===== src/rtl/disaster_pkg.sv =====
// Shared definitions for the disaster-detector front end.
// Holds channel indices, the 2-bit level type and the encoder FSM states.
package disaster_pkg;

  localparam logic [1:0] CH_RAIN  = 2'd0;
  localparam logic [1:0] CH_SEIS  = 2'd1;
  localparam logic [1:0] CH_WIND  = 2'd2;
  localparam logic [1:0] CH_LEVEL = 2'd3;

  typedef logic [1:0] level_t;

  typedef enum logic [1:0] {
    ST_IDLE    = 2'd0,
    ST_SAMPLE  = 2'd1,
    ST_QUANT   = 2'd2,
    ST_PUBLISH = 2'd3
  } state_t;

endpackage


===== src/rtl/level_quantizer.sv =====
// Combinational 0..3 level quantizer with falling hysteresis.
// Rising edges use TH1..TH3 directly; falling edges use TH-HYST clamped at zero.
module level_quantizer
  import disaster_pkg::*;
#(
  parameter int TH1  = 64,
  parameter int TH2  = 128,
  parameter int TH3  = 192,
  parameter int HYST = 8
) (
  input  logic [7:0] avg,
  input  level_t     level_cur,
  output level_t     level_new
);

  localparam int DN1 = (TH1 > HYST) ? TH1 - HYST : 0;
  localparam int DN2 = (TH2 > HYST) ? TH2 - HYST : 0;
  localparam int DN3 = (TH3 > HYST) ? TH3 - HYST : 0;

  logic [31:0] avg_w;
  level_t      up;
  level_t      down;
  level_t      held;

  assign avg_w = 32'(avg);

  // A level is kept while avg stays above the lowered thresholds, never below the rising count.
  always_comb begin
    up   = 2'(avg_w >= 32'(TH1)) + 2'(avg_w >= 32'(TH2)) + 2'(avg_w >= 32'(TH3));
    down = 2'(avg_w >= 32'(DN1)) + 2'(avg_w >= 32'(DN2)) + 2'(avg_w >= 32'(DN3));
    held = (level_cur < down) ? level_cur : down;
    level_new = (up > held) ? up : held;
  end

endmodule


===== src/rtl/sensor_level_encoder.sv =====
// Scans rain/seismic/wind/water-level over req/ack, averages and quantizes each to 0..3.
// Optional ack watchdog with per-channel fault flags: define SENSOR_TIMEOUT_EN.
module sensor_level_encoder
  import disaster_pkg::*;
#(
  parameter int AVG_LOG2    = 2,
  parameter int TH1         = 64,
  parameter int TH2         = 128,
  parameter int TH3         = 192,
  parameter int HYST        = 8
`ifdef SENSOR_TIMEOUT_EN
  ,
  parameter int TIMEOUT_CYC = 16
`endif
) (
  input  logic       clk,
  input  logic       rst_n,
  input  logic       enable,
  output logic       adc_req,
  output logic [1:0] adc_sel,
  input  logic       adc_ack,
  input  logic [7:0] adc_data,
  output logic       r1,
  output logic       r0,
  output logic       s1,
  output logic       s0,
  output logic       w1,
  output logic       w0,
  output logic       l1,
  output logic       l0,
  output logic       levels_valid,
  output logic       scan_busy,
  output logic [3:0] sensor_fault
);

  localparam int NSAMP = 1 << AVG_LOG2;
  localparam int ACC_W = 8 + AVG_LOG2;
  localparam int CNT_W = AVG_LOG2 + 1;

  state_t           state;
  state_t           state_next;
  logic [1:0]       ch;
  logic [CNT_W-1:0] cnt;
  logic [ACC_W-1:0] acc;
  level_t [3:0]     lvl;
  level_t           lvl_new;
  logic [7:0]       avg;
  logic [7:0]       pub;
  logic             capture;
  logic             last_capture;
  logic             timeout;
  logic             skip;

  assign capture      = (state == ST_SAMPLE) && adc_ack;
  assign last_capture = capture && (cnt == CNT_W'(NSAMP - 1));
  assign avg          = 8'(acc >> AVG_LOG2);

  assign adc_req      = (state == ST_SAMPLE);
  assign adc_sel      = ch;
  assign levels_valid = (state == ST_PUBLISH);
  assign scan_busy    = (state != ST_IDLE);
  assign {r1, r0, s1, s0, w1, w0, l1, l0} = pub;

  level_quantizer #(
    .TH1  (TH1),
    .TH2  (TH2),
    .TH3  (TH3),
    .HYST (HYST)
  ) u_quant (
    .avg       (avg),
    .level_cur (lvl[ch]),
    .level_new (lvl_new)
  );

  always_ff @(posedge clk or negedge rst_n) begin
    if (!rst_n) state <= ST_IDLE;
    else        state <= state_next;
  end

  always_comb begin
    state_next = state;
    case (state)
      ST_IDLE:    if (enable) state_next = ST_SAMPLE;
      ST_SAMPLE:  if (last_capture || timeout) state_next = ST_QUANT;
      ST_QUANT:   state_next = (ch == CH_LEVEL) ? ST_PUBLISH : ST_SAMPLE;
      ST_PUBLISH: state_next = enable ? ST_SAMPLE : ST_IDLE;
      default:    state_next = ST_IDLE;
    endcase
  end

  // Published levels load on entry to PUBLISH so they appear alongside levels_valid.
  always_ff @(posedge clk or negedge rst_n) begin
    if (!rst_n) begin
      ch  <= CH_RAIN;
      cnt <= '0;
      acc <= '0;
      lvl <= '0;
      pub <= '0;
    end else begin
      case (state)
        ST_IDLE: ch <= CH_RAIN;
        ST_SAMPLE: begin
          if (capture) begin
            acc <= acc + ACC_W'(adc_data);
            cnt <= cnt + CNT_W'(1);
          end
        end
        ST_QUANT: begin
          acc <= '0;
          cnt <= '0;
          ch  <= ch + 2'd1;
          if (!skip) lvl[ch] <= lvl_new;
          if (ch == CH_LEVEL)
            pub <= {lvl[CH_RAIN], lvl[CH_SEIS], lvl[CH_WIND], skip ? lvl[CH_LEVEL] : lvl_new};
        end
        default: ;
      endcase
    end
  end

`ifdef SENSOR_TIMEOUT_EN
  localparam int WD_W = $clog2(TIMEOUT_CYC + 1);

  logic [WD_W-1:0] wdog;
  logic [3:0]      fault;

  // An ack on the expiry cycle wins; only a silent final cycle counts as a timeout.
  assign timeout      = (state == ST_SAMPLE) && !adc_ack && (wdog == WD_W'(TIMEOUT_CYC - 1));
  assign sensor_fault = fault;

  always_ff @(posedge clk or negedge rst_n) begin
    if (!rst_n) begin
      wdog  <= '0;
      skip  <= 1'b0;
      fault <= '0;
    end else begin
      if (state == ST_SAMPLE) begin
        if (adc_ack) begin
          wdog <= '0;
        end else if (timeout) begin
          wdog      <= '0;
          skip      <= 1'b1;
          fault[ch] <= 1'b1;
        end else begin
          wdog <= wdog + WD_W'(1);
        end
      end else begin
        wdog <= '0;
      end
      if (state == ST_QUANT) begin
        skip <= 1'b0;
        if (!skip) fault[ch] <= 1'b0;
      end
    end
  end
`else
  assign timeout      = 1'b0;
  assign skip         = 1'b0;
  assign sensor_fault = 4'b0;
`endif

endmodule


===== config.mk =====
export PLATFORM = ihp-sg13g2
export DESIGN_NAME = sensor_level_encoder
export DESIGN_NICKNAME = d
export VERILOG_FILES = /design/src/rtl/disaster_pkg.sv /design/src/rtl/level_quantizer.sv /design/src/rtl/sensor_level_encoder.sv
export SDC_FILE = /design/constraint.sdc
export NUM_CORES = 1
export LEC_CHECK = 0
export BUFFER_PORTS_ARGS = -buffer_cell sg13g2_buf_4
export CORE_ASPECT_RATIO = 0.75
export CORE_MARGIN = 22
export CORE_UTILIZATION = 40
export CTS_CLUSTER_DIAMETER = 120
export DETAILED_ROUTE_END_ITERATION = 10
export PLACE_DENSITY_LB_ADDON = 0.15
export SYNTH_ARGS = -nofsm -noshare
export SYNTH_HDL_FRONTEND = slang
export SYNTH_SLANG_ARGS = --single-unit

===== constraint.sdc =====
create_clock -name clk -period 1.9 [get_ports clk]
set_input_delay 0.095 -clock clk [delete_from_list [all_inputs] [get_ports clk]]
set_output_delay 0.095 -clock clk [all_outputs]
set_load 0.01 [all_outputs]

# Word-level counts from Yosys, hierarchy flattened

Index checks and enable logic that the tools add are counted.

Register bits: 33
Bits of input ports: 12
Output and inout bits: 17
Word-level logic and storage cells: 61

$add $sub $neg: 7
Magnitude comparators: 10
Equal/unequal tests: 8
Muxes and demuxes: 17
Reduce and logical (&&, ||, !) cells: 10

Operators with widths:

| cell                                                        | number |
|---|---|
| >= comparator 8 bit (second input constant)                 | 3 |
| case mux 10 bit (2 select lines)                            | 1 |
| >= comparator 8 x 7 -> 1 bit (second input constant)        | 2 |
| two-way mux 2 bit                                           | 7 |
| adder 10 x 8 -> 10 bit                                      | 1 |
| two-way mux 10 bit                                          | 1 |
| bitwise mux 8 bit                                           | 1 |
| >= comparator 8 x 6 -> 1 bit (second input constant)        | 1 |
| case mux 2 bit (4 select lines)                             | 1 |
| equality test 2 bit (second input constant)                 | 3 |
| case mux 3 bit (2 select lines)                             | 1 |
| AND reduction 2 bit                                         | 3 |
| nonzero test 2 bit                                          | 3 |
| adder 1 x 1 -> 2 bit                                        | 2 |
| adder 2 x 1 -> 2 bit                                        | 2 |
| binary-select mux 2 bit (select 2 bit)                      | 1 |
| demux 2 bit (select 2 bit)                                  | 1 |
| != test 2 x 1 -> 1 bit (second input constant)              | 2 |
| case mux 2 bit (2 select lines)                             | 1 |
| adder 3 x 1 -> 3 bit (second input constant)                | 1 |
| equality test 3 x 2 -> 1 bit (second input constant)        | 1 |
| logical AND 1 bit                                           | 3 |
| less-than comparator 2 x 3 -> 1 bit (second input constant) | 1 |
| two-way mux 3 bit                                           | 1 |
| 8 further kinds                                             | 8 |

# Depth between registers and ports, before layout

Gate-level depths: netlist of the first run.

Depth in word-level cells: 8
Depth in mapped cells: 8
Depth with buffers taken out: 7

# Modules after synthesis

Synthesis of the first run repeated with hierarchy kept, for this count alone.

Cell total of the unflattened synthesis: 186
Area, all modules: 3137.0 µm²

Modules (own cells, without submodules):

| module               | times used | cells each | area each (µm²) | seq. area each (µm²) |
|---|---|---|---|---|
| sensor_level_encoder | 1          | 175        | 3042.7          | 1518.7 |
| level_quantizer      | 1          | 11         | 94.3            | 0.0 |

# Worst setup path before layout of the first run

Ideal clock, no wire load.

Kind: flip-flop to flip-flop
From: register acc[0]
To: register acc[9]
Library setup time: 0.122 ns
Arrival time: 1.159 ns
Data required time: 1.778 ns
Path slack: 0.620 ns
Stages on the path, launching flop included: 8
Buffers on the path: 0
Clock period less this slack: 1.280 ns
Cell sequence: dfrbpq_1 > nand3_1 > a221oi_1 > o21ai_1 > nor3_1 > nor4_2 > nor2_1 > mux2_1

Word-level cells in the longest chain between the ends: 3

RTL lines:

| item                             | line                        | RTL |
|---|---|---|
| start, declared                  | sensor_level_encoder.sv:44  | `logic [ACC_W-1:0] acc;` |
| start signal, assigned           | sensor_level_encoder.sv:104 | `acc <= acc + ACC_W'(adc_data);` |
| adder 10 x 8 -> 10 bit           | sensor_level_encoder.sv:104 |  |
| two-way mux 10 bit               | sensor_level_encoder.sv:103 | `if (capture) begin` |
| case mux 10 bit (2 select lines) | sensor_level_encoder.sv:100 | `case (state)` |

No other way between the ends. The select of a mux whose other input is x is not followed.
A chain may end at the register's enable or synchronous reset.

# Worst setup path in the final report of the first run

Ends and elaborated chain as after synthesis.

==> impl_metrics.json, run 1 <==
{
  "numCtsBuffers": 9,
  "grt_max_degree": 9,
  "vdd.ir_drop.worst_uv": 6780,
  "path_clk_slew_ps": 40,
  "gp_congestion": 0.507,
  "grt_busiest_layer": "Metal2",
  "final_area_um2": 3610,
  "cts_tree": "built",
  "dr.pass1.iters": 4,
  "start_util_pct": 40.6,
  "ant_nets": 0,
  "fin_crit_sh_pct": 77.8,
  "clk_latency_ps": 230,
  "setup_violations": 0,
  "clkSinkCount": 31,
  "yosys_warnings": 1,
  "die_h_um": 120,
  "grt_use_total_pct": 4.84,
  "slew_headroom_pct": 88.1,
  "skew_ps": 4.95,
  "metal3_usage_pct": 8.16,
  "cts_max_path_buffers": 2,
  "startpoint_type": "flop",
  "period_needed_ps": 1480,
  "power_density_nw_per_um2": 611,
  "core_um2": 7660,
  "place_hpwl_um": 4190,
  "drtIter0Drc": 104,
  "ys_seq_area_share_pct": 48.9,
  "vias_per_cell": 6.10,
  "io_pins": 29,
  "cts_resized": 0,
  "metal2_usage_pct": 11.6,
  "nets": 229,
  "antenna_found_initial": 0,
  "diodes": 0,
  "status": "finished, final reports clean",
  "synth.distinct_cells": 28,
  "grt_use_metal4_pct": 0.110,
  "arrival_ps": 1590,
  "post-synth-top-count-cell": "dfrbpq_1",
  "synth-seq-cells": 31,
  "die_w_um": 146,
  "final_core_util_pct": 47.1,
  "area_delta_synth_final_pct": 16.1,
  "p_leak_uw": 0.276,
  "r2r_setup_slack_ps": 420,
  "port_buffers": 24,
  "syn_inst": 179,
  "rsz0062_at_grt": "false",
  "grt_pass1_wl_um": 9190,
  "root_buffer": "buf_4",
  "drv_fanout": 0,
  "dpl_cell_area_um2": 3470,
  "route.vias.total": 1318,
  "synthFlopType": "dfrbpq_1",
  "synth.avg_cell_area_um2": 17.4,
  "synth_area_leaders": "dfrbpq_1 49%, mux2_1 9.3%, o21ai_1 5.3%",
  "drive_above_1_share_pct": 16.7,
  "path_max_fanout": 6,
  "yosys.area.top_type": "dfrbpq_1",
  "holdBufCountCts": 0,
  "drv_slew": 0,
  "syn_area_um2": 3110,
  "well_tap_count": 0,
  "die-area_um2": 17500,
  "grt_pass1_vias": 1463,
  "worstSetupPathType": "flop to flop",
  "totalWireLength_um": 5480,
  "fp-row-count": 20,
  "cp_data_required_time_ps": 2010,
  "drc": 0,
  "max_freq_mhz": 676,
  "wl_per_cell_um": 25.4,
  "hold_path_class": "input pin to async pin",
  "holdWs_ps": 68.9,
  "tns_ps": 0,
  "postCtsSetupRepairBufs": 0,
  "h-tree-depth": 3,
  "cap_violations": 0,
  "worstMarginPinSlew_ps": 298,
  "grt_overflow": 0,
  "hold_viol_final": 0,
  "synth.top_cell.area_share_pct": 48.9,
  "timing.critical_path.to_type": "flop",
  "synth_commonest_cells": "31 x dfrbpq_1, 19 x nand2_1, 18 x o21ai_1, 16 x mux2_1, 12 x nor2_1"
}
## area by class of cell
type | count | area, um^2
Multi-Input combinational cell | 131 | 1470
Tie cell | 4 | 29.0
Fill cell | 442 | 4050
Inverter | 7 | 38.1
Clock buffer | 9 | 131
Sequential cell | 31 | 1520
Timing Repair Buffer | 33 | 414
Clock inverter | 1 | 5.44
## power breakdown
part / internal, uW / switching [uW]
combinational: 305 / 317
sequential: 1140 / 107
clock: 174 / 162
## final timing paths
path,depth (start not counted),from,end
min in group clk,4,adc_data[0],acc[0]
min,1,rst_n,lvl[2]
max,7,acc[0],acc[9]
max reg2reg,7,acc[0],acc[9]
max in group asynchronous,3,rst_n,state[1]
min reg2reg,2,cnt[2],cnt[2]
## routing by layer
| layer | wire length [um] | vias to the layer above |
|---|---|---|
| Metal5 | 0 | - |
| Metal4 | 52 | 0 |
| Metal3 | 2650 | 11 |
| Metal2 | 2780 | 597 |
| Metal1 | - | 710 |
## cell usage in the layout, fill, tap and decap left out
cell type and count:
buf_4 33, and2_1 5, or2_1 8, a21oi_2 1, xnor2_1 6, o21ai_1 18, nor2b_2 1, mux2_1 16
inv_1 8, tielo 4, nor2b_1 1, nand3b_1 2, xor2_1 4, nand2_1 19, nand2b_1 5, mux4_1 2
and3_1 4, a21o_1 3, a21oi_1 5, buf_1 9, nor2_1 12, or3_1 3, dfrbpq_1 31, a22oi_1 2
nand3_1 7, nor3_1 4, a221oi_1 2, nor4_2 1
## state kept, by name, indices dropped and copies added, names as in the netlist
name	flops
acc	10
state	2
lvl	8
cnt	3
pub	6
adc_sel	2
## worst max-delay path: stages (launching register included)
cell and delay (ps):
dfrbpq_1 230, nand3_1 120, a221oi_1 230, o21ai_1 230, nor3_1 200, nor4_2 100, nor2_1 80, mux2_1 170
## metrics by stage
stage	total power, uW	setup slack (ps)	std cells
6_report	2200	422	216
2_1_floorplan	1690	620	182
4_1_cts	2220	406	216
3_5_place_dp	1880	421	206
3_3_place_gp	1860	511	206
5_1_grt	2350	246	216
## cell families after synthesis
| kind of cell | after synthesis | synth area share, % |
|---|---|---|
| compound gates | 31 | 10.0 |
| xor+xnor | 10 | 4.67 |
| buf+inv | 16 | 3.56 |
| flops | 31 | 48.9 |
| mux | 18 | 11.8 |
| other cells | 1 | 0.234 |
| simple gates | 72 | 20.8 |
Note: power is estimated with default switching activity, not from simulation.
==> run 2, diff against run 1 <==
==> constraint.sdc (replaced) <==
create_clock -name clk -period 1.4 [get_ports clk]
set_input_delay 0.07 -clock clk [delete_from_list [all_inputs] [get_ports clk]]
set_output_delay 0.07 -clock clk [all_outputs]
set_load 0.01 [all_outputs]
==> run 2 against run 1 <==
Compared with the run above:
- power is 37% higher
- clock power is 33% higher
- critical path depth is 1 higher
- worst hold slack worse by 21 ps
- routed wire length is 0.84% lower
- critical path type unchanged
- largest power group unchanged
==> impl_metrics.json, run 2 (synthesis gave the netlist of run 1 again) <==
{
  "status": "finished, final reports clean",
  "holdWs_ps": 47.8,
  "start_util_pct": 40.6,
  "grt_max_degree": 9,
  "diodes": 0,
  "path_delay_family": "simple AND/OR/NAND/NOR gates",
  "cap_violations": 0,
  "top_regs": "acc (10), lvl (8), pub (6)",
  "n_fill_cell": 451,
  "core_um2": 7660,
  "path_clk_slew_ps": 40,
  "fin_crit_sh_pct": 93.0,
  "drive_above_1_share_pct": 16.9,
  "arrival_ps": 1410,
  "power_density_nw_per_um2": 821,
  "final_common_cell": "buf_4",
  "cts_max_path_buffers": 2,
  "final_cell_mix": "34 x buf_4, 30 x dfrbpq_1, 19 x nand2_1",
  "grt_overflow": 0,
  "vias_per_cell": 5.90,
  "dr.pass1.iters": 4,
  "crit_buf_inv": 1,
  "worstSetupPathType": "flop to flop",
  "worstMarginPinSlew_ps": 248,
  "drc": 0,
  "area_delta_synth_final_pct": 18.5,
  "port_buffers": 24,
  "clk_latency_ps": 230,
  "gp_congestion": 0.508,
  "drv_slew": 0,
  "die_w_um": 146,
  "well_tap_count": 0,
  "path_max_fanout": 6,
  "cpPeakStageDelay_ps": 220,
  "hold_viol_final": 0,
  "die_h_um": 120,
  "nets": 238,
  "grt_pass1_wl_um": 8830,
  "placed_cells": 214,
  "vdd.ir_drop.worst_uv": 4850,
  "cp_data_required_time_ps": 1510,
  "fp-row-count": 20,
  "cp_cell_sequence": "nand3_1 > a221oi_1 > o21ai_1 > buf_4 > nor3_1 > nor4_2 > nor2_1 > mux2_1",
  "antenna_found_initial": 0,
  "wl_metal4_um": 10,
  "period_needed_ps": 1300,
  "critPathSlowestCell": "a221oi_1",
  "die-area_um2": 17500,
  "drtIter0Drc": 78,
  "final_area_um2": 3680,
  "r2r_setup_slack_ps": 100,
  "hold_path_class": "input pin to async pin",
  "max_freq_mhz": 768,
  "largest_reg_flops": 10,
  "drt-metal2-wl_um": 2720,
  "place_hpwl_um": 4270,
  "dpl_cell_area_um2": 3530,
  "grt_use_total_pct": 4.65,
  "root_buffer": "buf_4",
  "totalWireLength_um": 5440,
  "metal3_length_um": 2700,
  "startpoint_type": "flop",
  "top_layer": "Metal4",
  "p_leak_uw": 0.269,
  "clkSinkCount": 31,
  "grt_pass1_vias": 1460,
  "numCtsBuffers": 9,
  "io_pins": 29,
  "cts_tree": "built",
  "skew_ps": 7.59,
  "drv_fanout": 0,
  "route.vias.total": 1328,
  "tns_ps": 0,
  "regMostFlops": "acc",
  "setup_violations": 0,
  "wl_per_cell_um": 24.2,
  "timing.critical_path.to_type": "flop",
  "final_cells": 225,
  "ant_nets": 0,
  "slew_headroom_pct": 90.1,
  "h-tree-depth": 3
}
[run 2: cell types whose count changed in the layout (fill, tap and decap cells not counted)]
| cell | previous run | this run |
|---|---|---|
| dfrbpq_2 | 0 | 1 |
| buf_4 | 33 | 34 |
| buf_1 | 9 | 17 |
| dfrbpq_1 | 31 | 30 |
[run 2: timing repair]
item	4_1_cts	5_1_grt
setup endpoints to repair	0	6
setup buffers	0	1
gates resized for setup	0	1
hold buffers	0	0
[run 2: power breakdown]
| part | switching (uW) | total [uW] | internal, uW |
|---|---|---|---|
| registers | 132 | 1680 | 1540 |
| logic | 450 | 895 | 445 |
| clock network | 211 | 448 | 237 |
| total | 793 | 3020 | 2230 |
[run 2: worst paths after layout]
check | from | to | cells past startpoint
hold / removal | rst_n | pub[3] | 1
min in group clk | adc_data[0] | acc[0] | 4
max in group asynchronous | rst_n | pub[7] | 2
setup / recovery | acc[0] | acc[9] | 8
setup reg to reg | acc[0] | acc[9] | 8
hold reg to reg | cnt[2] | cnt[2] | 2
[run 2: area by class of cell]
| cell class | count | area [um^2] | area share (%) |
|---|---|---|---|
| clock inverters | 1 | 5.44 | 0.148 |
| clock buffers | 9 | 131 | 3.55 |
| tie cells | 4 | 29.0 | 0.789 |
| inverters | 7 | 38.1 | 1.04 |
| repair buffers | 42 | 486 | 13.2 |
| flip-flops and latches | 31 | 1520 | 41.3 |
| multi-input cells | 131 | 1470 | 39.9 |
[run 2: routing by layer]
metal | vias up | GRT usage (%)
Metal4 | 0 | 0
Metal5 | - | 0
Metal2 | 593 | 10.7
Metal1 | 729 | -
Metal3 | 6 | 8.24
[run 2: per-stage QoR]
stage                     power (uW)  utilization (%)  setup slack, ps
after floorplan                 2300                -              120
after global placement          2550             46.1             69.2
after detailed placement        2570             46.1             11.4
after CTS                       3030             47.8             5.26
after global routing            3210             48.1            -22.0
final                           3020             48.1             98.4
[run 2: worst reg2reg max path: cells and delay by family (launching register included)]
kind	cells	stage delay [ps]
compound gates	2	320
buf+inv	1	100
flops	1	200
mux	1	170
simple gates	4	410
==> run 3, diff against run 2 <==
--- a/config.mk
+++ b/config.mk
@@ -5,10 +5,11 @@
 export SDC_FILE = /design/constraint.sdc
 export NUM_CORES = 1
 export LEC_CHECK = 0
+export ABC_CLOCK_PERIOD_IN_PS = 1400
 export BUFFER_PORTS_ARGS = -buffer_cell sg13g2_buf_4
 export CORE_ASPECT_RATIO = 0.75
 export CORE_MARGIN = 22
-export CORE_UTILIZATION = 40
+export CORE_UTILIZATION = 56
 export CTS_CLUSTER_DIAMETER = 120
 export DETAILED_ROUTE_END_ITERATION = 10
 export PLACE_DENSITY_LB_ADDON = 0.15
==> run 3 against run 2 <==
Compared with the run above:
- cell area up 1.6%
- critical endpoint is now acc[2]
- clock-buffer cell count unchanged
- final cell count up 2.7%
- largest cell class unchanged
- highest routed layer unchanged
==> impl_metrics.json, run 3 (synthesis gave the netlist of run 1 again) <==
{
  "cap_violations": 0,
  "power_density_nw_per_um2": 827,
  "startpoint_type": "flop",
  "port_buffers": 24,
  "path_max_fanout": 3,
  "area_delta_synth_final_pct": 20.3,
  "worstSetupPathType": "flop to flop",
  "final_core_util_pct": 71.9,
  "netSwitchingFraction_pct": 27.3,
  "vias_per_cell": 6.15,
  "max_freq_mhz": 725,
  "tns_ps": 0,
  "seqPwrFrac_pct": 54.6,
  "well_tap_count": 0,
  "placed_cells": 210,
  "drive_above_1_share_pct": 18.2,
  "hold_path_class": "input pin to async pin",
  "skew_ps": 6.84,
  "final_cells": 231,
  "final_common_cell": "buf_4",
  "cts_max_path_buffers": 2,
  "gp_congestion": 0.501,
  "p_int_uw": 2250,
  "setup_violations": 0,
  "root_buffer": "buf_4",
  "drtIter0Drc": 69,
  "diodes": 0,
  "timing.critical_path.to_type": "flop",
  "fp-row-count": 16,
  "period_needed_ps": 1380,
  "start_util_pct": 59.8,
  "totalWireLength_um": 5720,
  "ant_nets": 0,
  "n_fill_cell": 241,
  "numCtsBuffers": 9,
  "largest_reg_flops": 10,
  "grt_pass1_wl_um": 9090,
  "grt_use_total_pct": 5.70,
  "power_frac_comb_pct": 30.9,
  "power_switching_uw": 844,
  "cp_data_required_time_ps": 1490,
  "top_regs": "acc (10), lvl (8), pub (6)",
  "route.vias.total": 1420,
  "p_leak_uw": 0.114,
  "drc": 0,
  "h-tree-depth": 3,
  "slew_headroom_pct": 90.2,
  "fin_crit_sh_pct": 98.5,
  "holdWs_ps": 45.3,
  "vdd.ir_drop.worst_uv": 5200,
  "nets": 244,
  "clk_latency_ps": 220,
  "clkSinkCount": 31,
  "path_clk_slew_ps": 40,
  "worstMarginPinSlew_ps": 246,
  "antenna_found_initial": 0,
  "rsz0062_at_grt": "true",
  "clkPwrFrac_pct": 14.5,
  "place_hpwl_um": 4240,
  "drv_slew": 0,
  "hold_viol_final": 0,
  "grt_pass1_vias": 1492,
  "arrival_ps": 1470,
  "die_h_um": 109,
  "cts_tree": "built",
  "grt_max_degree": 9,
  "grt_overflow": 0,
  "wl_per_cell_um": 24.8,
  "final_cell_mix": "34 x buf_4, 29 x dfrbpq_1, 23 x buf_1",
  "io_pins": 29,
  "die_w_um": 130,
  "core_um2": 5200,
  "regMostFlops": "acc",
  "die-area_um2": 14100,
  "status": "finished, final reports clean",
  "dr.pass1.iters": 4,
  "drv_fanout": 0
}
## run 3: changes by cell type in the layout (fill, tap and decap cells not counted)
cell      previous run  this run
dfrbpq_1            30        29
and2_1               5         4
and2_2               0         1
nor2_1              12        11
buf_1               17        23
dfrbpq_2             1         2
nor3_1               4         3
nor2_2               0         1
nor3_2               0         1
## run 3: worst paths after layout
check	from	end	slack [ps]	depth (start not counted)
max in group asynchronous	rst_n	state[0]	1080	2
min reg2reg	cnt[0]	cnt[0]	310	1
min	rst_n	adc_sel[1]	50	1
max	acc[0]	acc[2]	20	13
min in group clk	adc_ack	cnt[0]	80	3
max reg2reg	acc[0]	acc[2]	20	13
## run 3: layout make-up
type,count,area [um^2],share of cell area [%]
clock buffer,9,131,3.50
clock inverter,1,5.44,0.146
inverter,7,38.1,1.02
multi-input combinational,131,1480,39.7
sequential,31,1520,40.7
tie,4,29.0,0.777
timing repair buffer,48,530,14.2
## run 3: per-stage QoR
step	setup WS [ps]	power, uW	instance area [um^2]
2_1_floorplan	120	2300	3130
3_3_place_gp	72.7	2530	3500
3_5_place_dp	-0.780	2580	3500
4_1_cts	5.89	3030	3630
5_1_grt	-76.8	3270	3740
6_report	20.4	3090	3740
## run 3: power groups by stage
stage	Combinational (uW)	Sequential, uW	Clock [uW]
after floorplan	636	1660	0
after global placement	844	1680	0
after detailed placement	883	1690	0
after CTS	885	1680	463
after global routing	1060	1710	493
final	954	1690	450
## run 3: layer usage
layer	part of all wire, %	routed length [um]	global-route usage [%]	up-vias
Metal5	0	0	0	-
Metal3	46	2660	9.36	22
Metal4	2.1	119	0	0
Metal2	51	2950	14.0	660
Metal1	-	-	-	738
## run 3: timing repair
item | CTS | global route
gates resized for setup | 0 | 5
hold buffers | 0 | 0
endpoints found under the setup margin | 1 | 6
pin swaps | 1 | 6
setup buffers | 0 | 11
## run 3: worst max-delay path: stages, from the launching register on
cell	delay, ps
dfrbpq_2	200
nand3_1	130
buf_1	110
buf_1	70
buf_1	60
buf_1	70
buf_1	60
buf_1	60
buf_1	60
a21o_1	120
xor2_1	100
a21oi_1	80
nand2b_1	90
o21ai_1	40
